<file path="src/rtl/cam_sccb_pkg.sv">
// cam_sccb_pkg: shared state encoding and constants for the SCCB target.
package cam_sccb_pkg;
    typedef enum logic [3:0] {
        ST_IDLE, ST_DEV_ADDR, ST_ACK_DEV, ST_REG_ADDR, ST_ACK_REG,
        ST_WR_DATA, ST_ACK_WR, ST_RD_DATA, ST_RD_ACK, ST_WAIT_STOP
    } state_e;
    localparam logic [7:0] OV7670_SCCB_ADDR = 8'h42;
    localparam int BIT_CNT_W = 4;
endpackage

</file>
<file path="src/rtl/sccb_sync_edge.sv">
// sccb_sync_edge: synchronizes SIOC/SIOD and flags SCL edges plus START/STOP.
module sccb_sync_edge (
    input  logic i_clk,
    input  logic i_rstn,
    input  logic i_scl,
    input  logic i_sda,
    output logic scl_rise,
    output logic scl_fall,
    output logic start_det,
    output logic stop_det,
    output logic sda_s
);
    logic [2:0] scl_q, sda_q;
    // Reset to the idle-bus level so leaving reset never fakes an edge.
    always_ff @(posedge i_clk or negedge i_rstn) begin
        if (!i_rstn) begin
            scl_q <= '1;
            sda_q <= '1;
        end else begin
            scl_q <= {scl_q[1:0], i_scl};
            sda_q <= {sda_q[1:0], i_sda};
        end
    end
    assign sda_s     = sda_q[1];
    assign scl_rise  = scl_q[1] & ~scl_q[2];
    assign scl_fall  = ~scl_q[1] & scl_q[2];
    assign start_det = scl_q[1] & scl_q[2] & sda_q[2] & ~sda_q[1];
    assign stop_det  = scl_q[1] & scl_q[2] & ~sda_q[2] & sda_q[1];
endmodule

</file>
<file path="src/rtl/sccb_target.sv">
// sccb_target: SCCB/I2C responder exposing bus writes and reads to a register bank.
module sccb_target
    import cam_sccb_pkg::*;
#(
    parameter int         CLK_F    = 27_000_000,
    parameter logic [7:0] DEV_ADDR = OV7670_SCCB_ADDR,
    parameter int         AUTO_INC = 1
) (
    input  logic       i_clk,
    input  logic       i_rstn,
    input  logic       i_scl,
    input  logic       i_sda,
    output logic       o_sda_oe,
    output logic       o_wr_valid,
    output logic [7:0] o_wr_addr,
    output logic [7:0] o_wr_data,
    output logic [7:0] o_rd_addr,
    input  logic [7:0] i_rd_data,
    output logic       o_busy
);
    logic scl_rise, scl_fall, start_det, stop_det, sda_s;
    sccb_sync_edge u_sync (
        .i_clk    (i_clk),
        .i_rstn   (i_rstn),
        .i_scl    (i_scl),
        .i_sda    (i_sda),
        .scl_rise (scl_rise),
        .scl_fall (scl_fall),
        .start_det(start_det),
        .stop_det (stop_det),
        .sda_s    (sda_s)
    );
    state_e               state_q, state_d;
    logic [BIT_CNT_W-1:0] cnt_q, cnt_d;
    logic [7:0]           shift_q, shift_d, ptr_q, ptr_d, wr_addr_q, wr_addr_d, wr_data_q, wr_data_d;
    logic                 oe_q, oe_d, wr_valid_q, wr_valid_d, busy_q, busy_d, rw_q, rw_d;
    logic                 shifting, byte_done;
    logic [7:0]           ptr_inc;
    assign shifting  = state_q inside {ST_DEV_ADDR, ST_REG_ADDR, ST_WR_DATA};
    assign byte_done = cnt_q == BIT_CNT_W'(8);
    assign ptr_inc   = ptr_q + ((AUTO_INC != 0) ? 8'd1 : 8'd0);
    always_comb begin
        state_d    = state_q;
        cnt_d      = cnt_q;
        shift_d    = shift_q;
        ptr_d      = ptr_q;
        oe_d       = oe_q;
        wr_valid_d = 1'b0;
        wr_addr_d  = wr_addr_q;
        wr_data_d  = wr_data_q;
        busy_d     = busy_q;
        rw_d       = rw_q;
        if (stop_det) begin
            state_d = ST_IDLE;
            oe_d    = 1'b0;
            busy_d  = 1'b0;
            cnt_d   = '0;
        end else if (start_det) begin
            state_d = ST_DEV_ADDR;
            oe_d    = 1'b0;
            busy_d  = 1'b1;
            cnt_d   = '0;
        end else if (scl_rise) begin
            if (shifting && !byte_done) begin
                shift_d = {shift_q[6:0], sda_s};
                cnt_d   = cnt_q + BIT_CNT_W'(1);
            end else if (state_q == ST_RD_ACK) begin
                state_d = sda_s ? ST_WAIT_STOP : state_q;
                ptr_d   = sda_s ? ptr_q : ptr_inc;
                cnt_d   = sda_s ? cnt_q : BIT_CNT_W'(1);
            end
        end else if (scl_fall) begin
            case (state_q)
                ST_DEV_ADDR: if (byte_done) begin
                    cnt_d   = '0;
                    rw_d    = shift_q[0];
                    oe_d    = shift_q[7:1] == DEV_ADDR[7:1];
                    state_d = oe_d ? ST_ACK_DEV : ST_WAIT_STOP;
                end
                ST_REG_ADDR: if (byte_done) begin
                    cnt_d   = '0;
                    ptr_d   = shift_q;
                    oe_d    = 1'b1;
                    state_d = ST_ACK_REG;
                end
                ST_WR_DATA: if (byte_done) begin
                    cnt_d      = '0;
                    wr_valid_d = 1'b1;
                    wr_addr_d  = ptr_q;
                    wr_data_d  = shift_q;
                    ptr_d      = ptr_inc;
                    oe_d       = 1'b1;
                    state_d    = ST_ACK_WR;
                end
                ST_ACK_REG, ST_ACK_WR: begin
                    oe_d    = 1'b0;
                    state_d = ST_WR_DATA;
                end
                ST_ACK_DEV, ST_RD_ACK: if (state_q == ST_ACK_DEV ? rw_q : cnt_q == BIT_CNT_W'(1)) begin
                    shift_d = i_rd_data;
                    oe_d    = ~i_rd_data[7];
                    cnt_d   = BIT_CNT_W'(1);
                    state_d = ST_RD_DATA;
                end else if (state_q == ST_ACK_DEV) begin
                    oe_d    = 1'b0;
                    state_d = ST_REG_ADDR;
                end
                ST_RD_DATA: if (byte_done) begin
                    oe_d    = 1'b0;
                    cnt_d   = '0;
                    state_d = ST_RD_ACK;
                end else begin
                    shift_d = {shift_q[6:0], 1'b0};
                    oe_d    = ~shift_q[6];
                    cnt_d   = cnt_q + BIT_CNT_W'(1);
                end
                default: ;
            endcase
        end
    end
    always_ff @(posedge i_clk or negedge i_rstn) begin
        if (!i_rstn) begin
            state_q    <= ST_IDLE;
            cnt_q      <= '0;
            shift_q    <= '0;
            ptr_q      <= '0;
            oe_q       <= 1'b0;
            wr_valid_q <= 1'b0;
            wr_addr_q  <= '0;
            wr_data_q  <= '0;
            busy_q     <= 1'b0;
            rw_q       <= 1'b0;
        end else begin
            state_q    <= state_d;
            cnt_q      <= cnt_d;
            shift_q    <= shift_d;
            ptr_q      <= ptr_d;
            oe_q       <= oe_d;
            wr_valid_q <= wr_valid_d;
            wr_addr_q  <= wr_addr_d;
            wr_data_q  <= wr_data_d;
            busy_q     <= busy_d;
            rw_q       <= rw_d;
        end
    end
    assign o_sda_oe   = oe_q;
    assign o_wr_valid = wr_valid_q;
    assign o_wr_addr  = wr_addr_q;
    assign o_wr_data  = wr_data_q;
    assign o_rd_addr  = ptr_q;
    assign o_busy     = busy_q;
    a_clk_f: assert property (@(posedge i_clk) CLK_F >= 16);
endmodule
</file>
<file path="config.mk">
export PLATFORM = ihp-sg13g2
export DESIGN_NAME = sccb_target
export DESIGN_NICKNAME = d
export VERILOG_FILES = /design/src/rtl/cam_sccb_pkg.sv /design/src/rtl/sccb_sync_edge.sv /design/src/rtl/sccb_target.sv
export SDC_FILE = /design/constraint.sdc
export NUM_CORES = 1
export LEC_CHECK = 0
export BUFFER_PORTS_ARGS = -buffer_cell sg13g2_buf_4
export CORE_MARGIN = 25
export CORE_UTILIZATION = 58
export DETAILED_ROUTE_END_ITERATION = 16
export PLACE_DENSITY = 0.87
export REMOVE_ABC_BUFFERS = 1
export SYNTH_ARGS = -nofsm -noshare
export SYNTH_HDL_FRONTEND = slang
export SYNTH_HIERARCHICAL = 1
export SYNTH_SLANG_ARGS = --single-unit
</file>
<file path="constraint.sdc">
create_clock -name i_clk -period 1.7 [get_ports i_clk]
set_clock_uncertainty 0.05 [all_clocks]
set_input_delay 0.255 -clock i_clk [delete_from_list [all_inputs] [get_ports i_clk]]
set_output_delay 0.255 -clock i_clk [all_outputs]
set_load 0.02 [all_outputs]
</file>
<file path="ihp-sg13g2_excerpts/config.mk">
# Excerpt of ihp-sg13g2/config.mk
# A value set with ?= is a default, which the design's own settings replace.
export DONT_USE_CELLS += \
sg13g2_lgcp_1 \
sg13g2_sighold \
sg13g2_slgcp_1 \
sg13g2_dfrbp_2
export MIN_ROUTING_LAYER    ?= Metal2
export MAX_ROUTING_LAYER    ?= Metal5
</file>
<file path="ihp-sg13g2_excerpts/tech.lef">
# Excerpt of ihp-sg13g2/lef/sg13g2_tech.lef
LAYER Metal2
  TYPE ROUTING ;
  DIRECTION VERTICAL ;
  PITCH 0.48 ;
  WIDTH 0.20 ;
END Metal2
LAYER Metal3
  TYPE ROUTING ;
  DIRECTION HORIZONTAL ;
  PITCH 0.42 ;
  WIDTH 0.20 ;
END Metal3
LAYER Metal4
  TYPE ROUTING ;
  DIRECTION VERTICAL ;
  PITCH 0.48 ;
  WIDTH 0.20 ;
END Metal4
LAYER Metal5
  TYPE ROUTING ;
  DIRECTION HORIZONTAL ;
  PITCH 0.42 ;
  WIDTH 0.20 ;
END Metal5
# Excerpt of ihp-sg13g2/lef/sg13g2_stdcell.lef
SITE CoreSite
  CLASS CORE ;
  SIZE 0.48 BY 3.78 ;
END CoreSite
</file>
<file path="ihp-sg13g2_excerpts/setRC.tcl">
# Excerpt of ihp-sg13g2/setRC.tcl
# Resistance in kohm and capacitance in pF, per um of wire. Final timing uses extracted values instead.
set_layer_rc -layer Metal2 -resistance 2.53519E-03 -capacitance 1.69121E-04
set_layer_rc -layer Metal3 -resistance 1.54329E-03 -capacitance 1.82832E-04
set_layer_rc -layer Metal4 -resistance 6.31424E-04 -capacitance 1.66454E-04
set_layer_rc -layer Metal5 -resistance 6.84051E-04 -capacitance 8.57431E-05
set_wire_rc -signal -resistance 2.07259E-03 -capacitance 1.73072E-04
set_wire_rc -clock -resistance 2.48603E-03 -capacitance 1.44812E-04
</file>
<file path="ihp-sg13g2_excerpts/cells.lib">
/* Parts of the Liberty data used for synthesis and timing (excerpt, values as in the source).
   Cells: for some kinds of gate, the type with the most total area after synthesis (run 1). Some
   cells of the worst setup path after synthesis (run 1) are included. Some of that path's arcs have
   their delay table, in full. Of an arc's conditions, only those that set its delay on the path are
   kept. Further tables are examples, with their first few index points only. Everything else is
   left out. */
/* ihp-sg13g2/lib/sg13g2_stdcell_typ_1p20V_25C.lib */
library (sg13g2_stdcell_typ_1p20V_25C) {
  delay_model : table_lookup;
  capacitive_load_unit (1,pf);
  leakage_power_unit : "1pW";
  time_unit : "1ns";
  voltage_unit : "1V";
  input_threshold_pct_fall : 50;
  input_threshold_pct_rise : 50;
  nom_temperature : 25;
  nom_voltage : 1.2;
  output_threshold_pct_fall : 50;
  output_threshold_pct_rise : 50;
  slew_lower_threshold_pct_fall : 20;
  slew_lower_threshold_pct_rise : 20;
  slew_upper_threshold_pct_fall : 80;
  slew_upper_threshold_pct_rise : 80;
  operating_conditions (sg13g2_stdcell_typ_1p20V_25C) {
    process : 1;
    temperature : 25;
    voltage : 1.2;
  }
  lu_table_template (TIMING_DELAY_7x7ds1) {
    variable_1 : input_net_transition;
    variable_2 : total_output_net_capacitance;
  }
  power_lut_template (passive_POWER_7x1ds1) {
    variable_1 : input_transition_time;
  }
  cell (sg13g2_dfrbpq_1) {
    area : 48.9888;
    cell_leakage_power : 510.516;
    pin (Q) {
      direction : "output";
      function : "IQ";
      timing () {
        related_pin : "CLK";
        timing_sense : non_unate;
        timing_type : rising_edge;
        cell_fall (TIMING_DELAY_7x7ds1) {
          index_1 ("0.0186, 0.0966, 0.174, 0.3294, 0.6408, 1.263, 2.5074");
          index_2 ("0.001, 0.0234, 0.039, 0.0648, 0.108, 0.18, 0.3");
          values ( \
            "0.154285, 0.209118, 0.243731, 0.300859, 0.396453, 0.555453, 0.820278", \
            "0.191894, 0.246853, 0.281603, 0.338701, 0.434144, 0.593605, 0.857955", \
            "0.217177, 0.272107, 0.306819, 0.363899, 0.459339, 0.618299, 0.883161", \
            "0.253708, 0.308658, 0.343414, 0.400468, 0.495945, 0.654813, 0.919667", \
            "0.304544, 0.359502, 0.394272, 0.451322, 0.546755, 0.705678, 0.97054", \
            "0.373717, 0.428682, 0.463415, 0.520528, 0.615938, 0.774976, 1.03977", \
            "0.460282, 0.51517, 0.549932, 0.607023, 0.702482, 0.861511, 1.12629" \
          );
        }
      }
    }
    pin (CLK) {
      direction : "input";
      capacitance : 0.00276968;
      internal_power () {
        rise_power (passive_POWER_7x1ds1) {
          index_1 ("0.0186, 0.0966, 0.174");
          values ( \
            "0.0110468, 0.0106605, 0.0106869" \
          );
        }
      }
    }
    pin (D) {
      direction : "input";
      capacitance : 0.00141962;
    }
    pin (RESET_B) {
      direction : "input";
      capacitance : 0.00508666;
    }
    ff (IQ,IQN) {
      clear : "RESET_B'";
      clocked_on : "CLK";
      next_state : "D";
    }
  }
  cell (sg13g2_mux2_1) {
    area : 18.144;
    cell_leakage_power : 246.339;
    pin (X) {
      direction : "output";
      function : "(!S*A0)+(S*A1)";
      timing () {
        related_pin : "S";
        timing_sense : negative_unate;
        timing_type : combinational;
        when : "(A0 * !A1)";
        cell_fall (TIMING_DELAY_7x7ds1) {
          index_1 ("0.0186, 0.0966, 0.174, 0.3294, 0.6408, 1.263, 2.5074");
          index_2 ("0.001, 0.0234, 0.039, 0.0648, 0.108, 0.18, 0.3");
          values ( \
            "0.138607, 0.204684, 0.240811, 0.299048, 0.395457, 0.555442, 0.821987", \
            "0.171992, 0.237997, 0.274246, 0.332492, 0.428918, 0.58914, 0.855724", \
            "0.193266, 0.259153, 0.295551, 0.353757, 0.450214, 0.610351, 0.876965", \
            "0.223782, 0.289763, 0.326061, 0.384371, 0.480781, 0.640974, 0.90745", \
            "0.268417, 0.334422, 0.370815, 0.429111, 0.525507, 0.685743, 0.952196", \
            "0.330238, 0.396961, 0.433315, 0.491585, 0.588106, 0.748273, 1.01484", \
            "0.412935, 0.481315, 0.517845, 0.576458, 0.672935, 0.833431, 1.0999" \
          );
        }
      }
    }
    pin (A0) {
      direction : "input";
      capacitance : 0.00278055;
    }
    pin (A1) {
      direction : "input";
      capacitance : 0.00288461;
    }
    pin (S) {
      direction : "input";
      capacitance : 0.00505031;
    }
  }
  cell (sg13g2_nor4_2) {
    area : 21.7728;
    pin (Y) {
      direction : "output";
      function : "!(A+B+C+D)";
      timing () {
        related_pin : "D";
        timing_sense : negative_unate;
        timing_type : combinational;
        cell_rise (TIMING_DELAY_7x7ds1) {
          index_1 ("0.0186, 0.0966, 0.174, 0.3294, 0.6408, 1.263, 2.5074");
          index_2 ("0.001, 0.0468, 0.078, 0.1296, 0.216, 0.36, 0.6");
          values ( \
            "0.0622659, 0.339914, 0.524625, 0.829638, 1.33947, 2.18925, 3.60652", \
            "0.0865372, 0.365531, 0.550956, 0.856861, 1.36738, 2.21835, 3.6346", \
            "0.10441, 0.392836, 0.578081, 0.88404, 1.39485, 2.24543, 3.66182", \
            "0.129409, 0.45039, 0.636735, 0.941819, 1.453, 2.30386, 3.72115", \
            "0.166101, 0.55329, 0.753328, 1.06395, 1.57442, 2.42375, 3.84058", \
            "0.220015, 0.705173, 0.942359, 1.28658, 1.81679, 2.66525, 4.07752", \
            "0.301002, 0.919793, 1.21571, 1.63282, 2.23821, 3.14494, 4.57077" \
          );
        }
      }
    }
    pin (A) {
      direction : "input";
      capacitance : 0.00575888;
    }
    pin (B) {
      direction : "input";
      capacitance : 0.00571716;
    }
    pin (C) {
      direction : "input";
      capacitance : 0.00567206;
    }
    pin (D) {
      direction : "input";
      capacitance : 0.00553397;
    }
  }
  cell (sg13g2_o21ai_1) {
    area : 9.072;
    cell_leakage_power : 126.64;
    pin (Y) {
      direction : "output";
      function : "!((A1+A2)*B1)";
    }
    pin (A1) {
      direction : "input";
      capacitance : 0.00337155;
    }
    pin (A2) {
      direction : "input";
      capacitance : 0.0033406;
    }
    pin (B1) {
      direction : "input";
      capacitance : 0.00320963;
    }
  }
}
</file>
* Use of the excerpt's cells after synthesis (run 1)
** Cells by type
- dfrbpq_1 :: number 50, total area 2449.4 µm²
- mux2_1 :: number 33, total area 598.8 µm²
- o21ai_1 :: number 24, total area 217.7 µm²
- nor4_2 :: number 4, total area 87.1 µm²
- types not in the excerpt (28) :: number 174, total area 1650.7 µm²
- total :: number 285, total area 5003.7 µm²

* Worst setup path after synthesis (run 1), arc by arc
OpenSTA, ideal clock, no wires.
** Start of the path
- Path kind :: flip-flop to flip-flop
- Clock arrival at the launching flip-flop :: 0.0000 ns
** Arc by arc
- dfrbpq_1 :: pins CLK->Q, edges rise->fall, slew at the input 0.0000 ns, output load 0.0164 pF, arc delay 0.1829 ns, output arrival 0.1829 ns
- nor2b_1 :: pins B_N->Y, edges fall->fall, slew at the input 0.0586 ns, output load 0.0168 pF, arc delay 0.1147 ns, output arrival 0.2976 ns
- inv_1 :: pins A->Y, edges fall->rise, slew at the input 0.0688 ns, output load 0.0230 pF, arc delay 0.1107 ns, output arrival 0.4083 ns
- nand2_1 :: pins A->Y, edges rise->fall, slew at the input 0.1052 ns, output load 0.0207 pF, arc delay 0.1554 ns, output arrival 0.5637 ns
- nor4_2 :: pins D->Y, edges fall->rise, slew at the input 0.1345 ns, output load 0.0393 pF, arc delay 0.3324 ns, output arrival 0.8961 ns
- buf_8 :: pins A->X, edges rise->rise, slew at the input 0.3853 ns, output load 0.0510 pF, arc delay 0.1847 ns, output arrival 1.0808 ns
- mux2_1 :: pins S->X, edges rise->fall, slew at the input 0.0531 ns, output load 0.0014 pF, arc delay 0.1546 ns, output arrival 1.2354 ns
** End of the path
- Arrival :: 1.2354 ns
- Data required time :: 1.5271 ns
- Slack :: 0.2917 ns

==> flow_summary.ini, run 1 <==
[global_routing]
grt_use_total_pct = 6.47
grt-ovfl-total = 0
grt_pass1_wl_um = 14700
grt_max_degree = 9
first_global_vias = 2254
antenna_found_initial = 0

[detailed_routing]
initialDrtViolationCount = 212
vias_per_cell = 6.53
vias = 2319
drt-total-wl_um = 9470
wl_metal4_um = 590
routedLengthmetal2_um = 4860
wl_per_cell_um = 26.7
ant_nets = 0
wl_metal3_um = 3990
drc = 0
dr.pass1.iters = 4

[clock_tree]
cts_tree = done
clock-sinks = 50
postCtsSetupBuffers = 0
cts_buffers = 9
clk_transition_reported_paths_ns = 0.05
ctsResizeCount = 0
root_buffer = buf_4
cts_max_level = 3
clk_path_buf_depth = 2
clk_latency_ns = 0.23
cts_hold_buf = 0

[run]
cap_viol_max_count = 0

[critical_path]
arrival_ns = 1.62
start_kind = flip-flop
worstSetupEndpointType = flip-flop
crit_type = flip-flop to flip-flop
crit_required_ns = 1.76
path_max_fanout = 8

[yosys]
yosysTopAreaCell = dfrbpq_1
ys_seq_area_share_pct = 49.0
syn-mean-instance-area_um2 = 17.6
synthCells = 285
yosys_register_bits = 50
synth_cell_types = 32
yosys-top-cells-area = dfrbpq_1 (49%), mux2_1 (12%), o21ai_1 (4.4%)
synth_top_cell_area_share_pct = 49.0
ys_warn_count = 4
synthesis.area_mm2 = 0.00500

[sta]
rsz0062_at_grt = false
slew_viol_final = 0
worst_slack_ns = 0.141
worst_slew_pin_slew_ns = 0.373
max_freq_mhz = 641
hold_viol = 0
setup_violations = 0
drv_fanout = 0
fin_crit_ns = 1.56
slew_headroom_pct = 85.1
timing.final.crit_share_pct = 91.7

[final_layout]
final_core_util_pct = 69.1
layout_commonest_cell = dfrbpq_1
mostFrequentLayoutCells = dfrbpq_1 (50), buf_4 (47), mux2_1 (33), buf_1 (29), o21ai_1 (24)
diodes = 0
finalNonFillerCells = 355
fin_area_mm2 = 0.00578
final_net_count = 363
syn_to_final_growth_pct = 15.4
drive_above_1_share_pct = 16.1

[floorplanning]
die_area_mm2 = 0.0204
tapCellCount = 0
die_y_um = 143
start_util_pct = 59.9
die_w_um = 143
rows = 24
core_area_mm2 = 0.00836
pin_count = 39

[placed_design]
place_ws_ns = 0.181
dp_cells = 337
place.gp.congestion = 0.519
postPlaceCellArea_mm2 = 0.00559
io_buffers = 38
hpwl_um = 7390

[power]
power.density_mw_per_mm2 = 616
ir_drop_v = 0.00663
p_leak_nw = 198

[min_path]
hold_class = input port to flip-flop

[run_status]
status = finished clean
==> kinds of logic (layout without fill, tap and decap cells) <==
group / Yosys count / in the layout / share of synthesized area [%]
simple gates: 110 / 110 / 21.0
flops: 50 / 50 / 49.0
xor+xnor: 3 / 3 / 0.870
mux: 33 / 33 / 12.0
buf+inv: 30 / 100 / 5.33
compound gates: 59 / 59 / 11.8
==> worst max-delay path: stages (launching register included) <==
cell and delay, ns:
dfrbpq_1 0.25, nor2_1 0.22, and2_1 0.22, nand3b_1 0.14
a21oi_2 0.20, buf_1 0.17, o21ai_1 0.08, a22oi_1 0.09
==> report_power, final <==
group	switching, W	internal (W)
sequential	0.000203	0.00192
clock	0.000258	0.000206
combinational	0.000520	0.000452
total	0.000981	0.00257
==> cell type report <==
type	count	area [um^2]
clock buffer	9	131
clock inverter	6	32.7
fill	389	2580
inverter	15	87.1
multi-input combinational	205	2290
sequential	50	2450
timing repair buffer	70	789
==> path summary, 6_finish.rpt <==
kind | from | to | slack [ns] | cells past startpoint
worst max-delay path | state_q[2]$_DFFE_PN0P_ | o_rd_addr[6]$_DFFE_PN0P_ | 0.14 | 7
worst min-delay path | i_sda | u_sync/sda_q[0]$_DFF_PN1_ | 0.09 | 2
worst max register to register | state_q[2]$_DFFE_PN0P_ | o_rd_addr[6]$_DFFE_PN0P_ | 0.14 | 7
worst min register to register | u_sync/scl_q[0]$_DFF_PN1_ | u_sync/scl_q[1]$_DFF_PN1_ | 0.15 | 0
max in group asynchronous | i_rstn | o_rd_addr[7]$_DFFE_PN0P_ | 0.94 | 3
min in group asynchronous | i_rstn | rw_q$_DFFE_PN0P_ | 0.32 | 2
==> synth_stat cells, drive strengths merged <==
| library cell | number |
|---|---|
| nor3 | 10 |
| a22oi | 10 |
| and3 | 2 |
| nand2 | 15 |
| nor2 | 19 |
| nand2b | 10 |
| or2 | 6 |
| nand3 | 10 |
| xnor2 | 1 |
| buf | 15 |
| nand3b | 4 |
| or3 | 2 |
| nor4 | 8 |
| o21ai | 24 |
| dfrbpq | 50 |
| and4 | 3 |
| a21o | 2 |
| and2 | 7 |
| a21oi | 18 |
| mux2 | 33 |
| nor2b | 9 |
| xor2 | 2 |
| inv | 15 |
| nand4 | 5 |
| a221oi | 5 |
==> per-layer routing <==
layer	vias up	GRT usage [%]	share of wire (%)
Metal5	-	0	0.30
Metal4	2	0.255	6.2
Metal3	102	9.43	42
Metal2	1027	17.1	51
Metal1	1188	-	-
==> metrics by stage <==
step,hold WS [ns],setup TNS (ns),total power (W)
floorplan,0.134,-0.392,0.00269
global placement,0.134,0,0.00304
detailed placement,0.134,0,0.00308
CTS,0.0769,0,0.00354
global route,0.0707,0,0.00375
finish,0.0882,0,0.00356
==> registers in the layout, summed over array words and instances, names as in the netlist, 3 cells and up <==
register,cells
state_q,4
u_sync/scl_q,3
o_wr_data,8
cnt_q,4
u_sync/sda_q,3
o_wr_addr,8
o_rd_addr,8
shift_q,8
(Power assumes the default switching activity.)
==> run 2: changes to the inputs <==
--- a/config.mk
+++ b/config.mk
@@ -6,10 +6,13 @@
 export NUM_CORES = 1
 export LEC_CHECK = 0
 export BUFFER_PORTS_ARGS = -buffer_cell sg13g2_buf_4
+export CAP_MARGIN = 20
+export CORE_ASPECT_RATIO = 0.75
 export CORE_MARGIN = 25
-export CORE_UTILIZATION = 58
+export CORE_UTILIZATION = 59
+export CTS_BUF_LIST = sg13g2_buf_4 sg13g2_buf_8
 export DETAILED_ROUTE_END_ITERATION = 16
-export PLACE_DENSITY = 0.87
+export PLACE_DENSITY = 0.88
 export REMOVE_ABC_BUFFERS = 1
 export SYNTH_ARGS = -nofsm -noshare
 export SYNTH_HDL_FRONTEND = slang
==> run 2 against run 1 <==
Hold slack got worse by 0.0030 ns. Final area up 0.69%. Count of clock-buffer cells in the layout unchanged. Sequential power is essentially flat. Cell count increased by 1.4%. Clock power about the same. Register-to-register slack got worse by 0.02 ns. First-iteration DRC count increased by 1.9%. Non-clock buffer count up 5. Critical path depth unchanged. Combinational power fell by 0.5%. Wire length increased by 1.8%. Highest routed layer is now Metal4.
==> flow_summary.ini, run 2 (synthesis results as in run 1) <==
[min_path]
holdPathStages = 2
hp-start = i_sda
hold_class = input port to flip-flop
hold_path_end = u_sync/sda_q[0]$_DFF_PN1_

[power]
p_leak_nw = 171
p_seq_share_pct = 59.8
p_int_w = 0.00257
ir_drop_v = 0.00488
power.density_mw_per_mm2 = 610
clkPwrFrac_pct = 13.0
p_sw_share_pct = 27.7
combinationalPowerShare_pct = 27.2
p_sw_w = 0.000985

[floorplanning]
start_util_pct = 62.7
rows = 20
die_area_mm2 = 0.0203
die_y_um = 130
die_w_um = 156
pin_count = 39
core_area_mm2 = 0.00798
tapCellCount = 0

[detailed_routing]
drt-total-wl_um = 9640
vias = 2377
wl_metal4_um = 385
ant_nets = 0
wl_per_cell_um = 26.8
dr.pass1.iters = 4
initialDrtViolationCount = 216
vias_per_cell = 6.60
drc = 0
routedLengthmetal2_um = 4720
wl_metal3_um = 4530

[critical_path]
crit_chain = buf_1, xor2_1, nand4_1, a21oi_2, buf_1, a21oi_1, a21oi_1
r2r_cells = 7
worstSetupEndpointType = flip-flop
crit_required_ns = 1.75
path_max_fanout = 8
worstReg2RegEnd = o_rd_addr[7]$_DFFE_PN0P_
critPathSlowestCell = dfrbpq_1
start_kind = flip-flop
critical-path-top-delay-family = buffers and inverters
cpPeakStageDelay_ns = 0.28
arrival_ns = 1.63
rrSetupSlack_ns = 0.12
critical_path_buf_inv_count = 2
crit_type = flip-flop to flip-flop
r2r_start = state_q[2]$_DFFE_PN0P_

[global_routing]
grt-ovfl-total = 0
grt_max_degree = 9
grt_pass1_wl_um = 15400
grt_use_total_pct = 6.61
first_global_vias = 2404
antenna_found_initial = 0

[sta]
slew_headroom_pct = 84.4
max_freq_mhz = 632
worst_slew_pin_slew_ns = 0.392
slew_viol_final = 0
holdWs_ns = 0.0852
setup_violations = 0
hold_viol = 0
timing.final.crit_share_pct = 93.0
rsz0062_at_grt = false
drv_fanout = 0
setup_tns_ns = 0
fin_crit_ns = 1.58

[clock_tree]
cts_tree = done
clk_transition_reported_paths_ns = 0.05
root_buffer = buf_4
ctsResizeCount = 0
postCtsSetupBuffers = 0
cts_hold_buf = 0
cts_max_level = 3
cts_buffers = 9
clk_path_buf_depth = 2
clock-sinks = 50
clk_latency_ns = 0.24

[final_layout]
syn_to_final_growth_pct = 16.2
fillCellCount = 365
mostFrequentLayoutCells = dfrbpq_1 (50), buf_4 (48), buf_1 (35), mux2_1 (33), o21ai_1 (24)
diodes = 0
fin_area_mm2 = 0.00582
layout_commonest_cell = dfrbpq_1
final_net_count = 368
drive_above_1_share_pct = 15.6

[placed_design]
io_buffers = 38
hpwl_um = 7670
postPlaceCellArea_mm2 = 0.00565
place.gp.congestion = 0.503

[run]
cap_viol_max_count = 0

[run_status]
status = finished clean
## run 2: cell types whose count changed in the layout (fill, tap and decap cells not counted)
cell   previous run  this run
buf_2             3         1
buf_4            47        48
buf_1            29        35
## run 2: power groups by stage
stage	clock (W)	sequential (W)	combinational (W)
4_1_cts	0.000469	0.00212	0.000954
5_1_grt	0.000517	0.00215	0.00106
3_3_place_gp	0	0.00213	0.000922
6_report	0.000461	0.00212	0.000967
2_1_floorplan	0	0.00216	0.000539
3_5_place_dp	0	0.00214	0.000951
## run 2: metal layers
metal	up-vias	part of all wire, %	track usage, %
Metal1	1207	-	-
Metal4	0	4.0	0.0655
Metal5	-	0	0
Metal2	1089	49	15.9
Metal3	81	47	10.9
## run 2: final cells by class
| type | instances | area (um^2) | share of cell area, % |
|---|---|---|---|
| sequential | 50 | 2450 | 42.1 |
| multi-input combinational | 205 | 2290 | 39.3 |
| timing repair buffer | 75 | 829 | 14.3 |
| clock buffer | 9 | 131 | 2.25 |
| inverter | 15 | 87.1 | 1.50 |
| clock inverter | 6 | 32.7 | 0.561 |
## run 2: how the worst max path moves through the flow
stage                                    end  cells after the start                 startpoint  slack (ns)
floorplan           o_wr_addr[0]$_DFFE_PN0P_                      4     state_q[0]$_DFFE_PN0P_       -0.02
global placement    o_rd_addr[6]$_DFFE_PN0P_                      7     state_q[2]$_DFFE_PN0P_        0.23
detailed placement  o_rd_addr[7]$_DFFE_PN0P_                      8  u_sync/scl_q[1]$_DFF_PN1_        0.15
CTS                 o_rd_addr[7]$_DFFE_PN0P_                      7     state_q[2]$_DFFE_PN0P_        0.15
global route        o_rd_addr[7]$_DFFE_PN0P_                      8  u_sync/scl_q[1]$_DFF_PN1_        0.03
finish              o_rd_addr[7]$_DFFE_PN0P_                      7     state_q[2]$_DFFE_PN0P_        0.12
## run 2: worst register-to-register path, stage delays in order, from the launching register on
cell and delay (ns):
dfrbpq_1 0.28, buf_1 0.18, xor2_1 0.17, nand4_1 0.19
a21oi_2 0.16, buf_1 0.20, a21oi_1 0.12, a21oi_1 0.10
## run 2: metrics by stage
step                      cells  setup WS (ns)  utilization, %  power [W]
after detailed placement    345          0.153            70.8    0.00309
after CTS                   360          0.148            72.9    0.00354
final                       360          0.119            72.9    0.00355
after global placement      345          0.228            70.8    0.00305
after floorplan             270        -0.0245               -    0.00269
after global routing        360         0.0270            72.9    0.00373
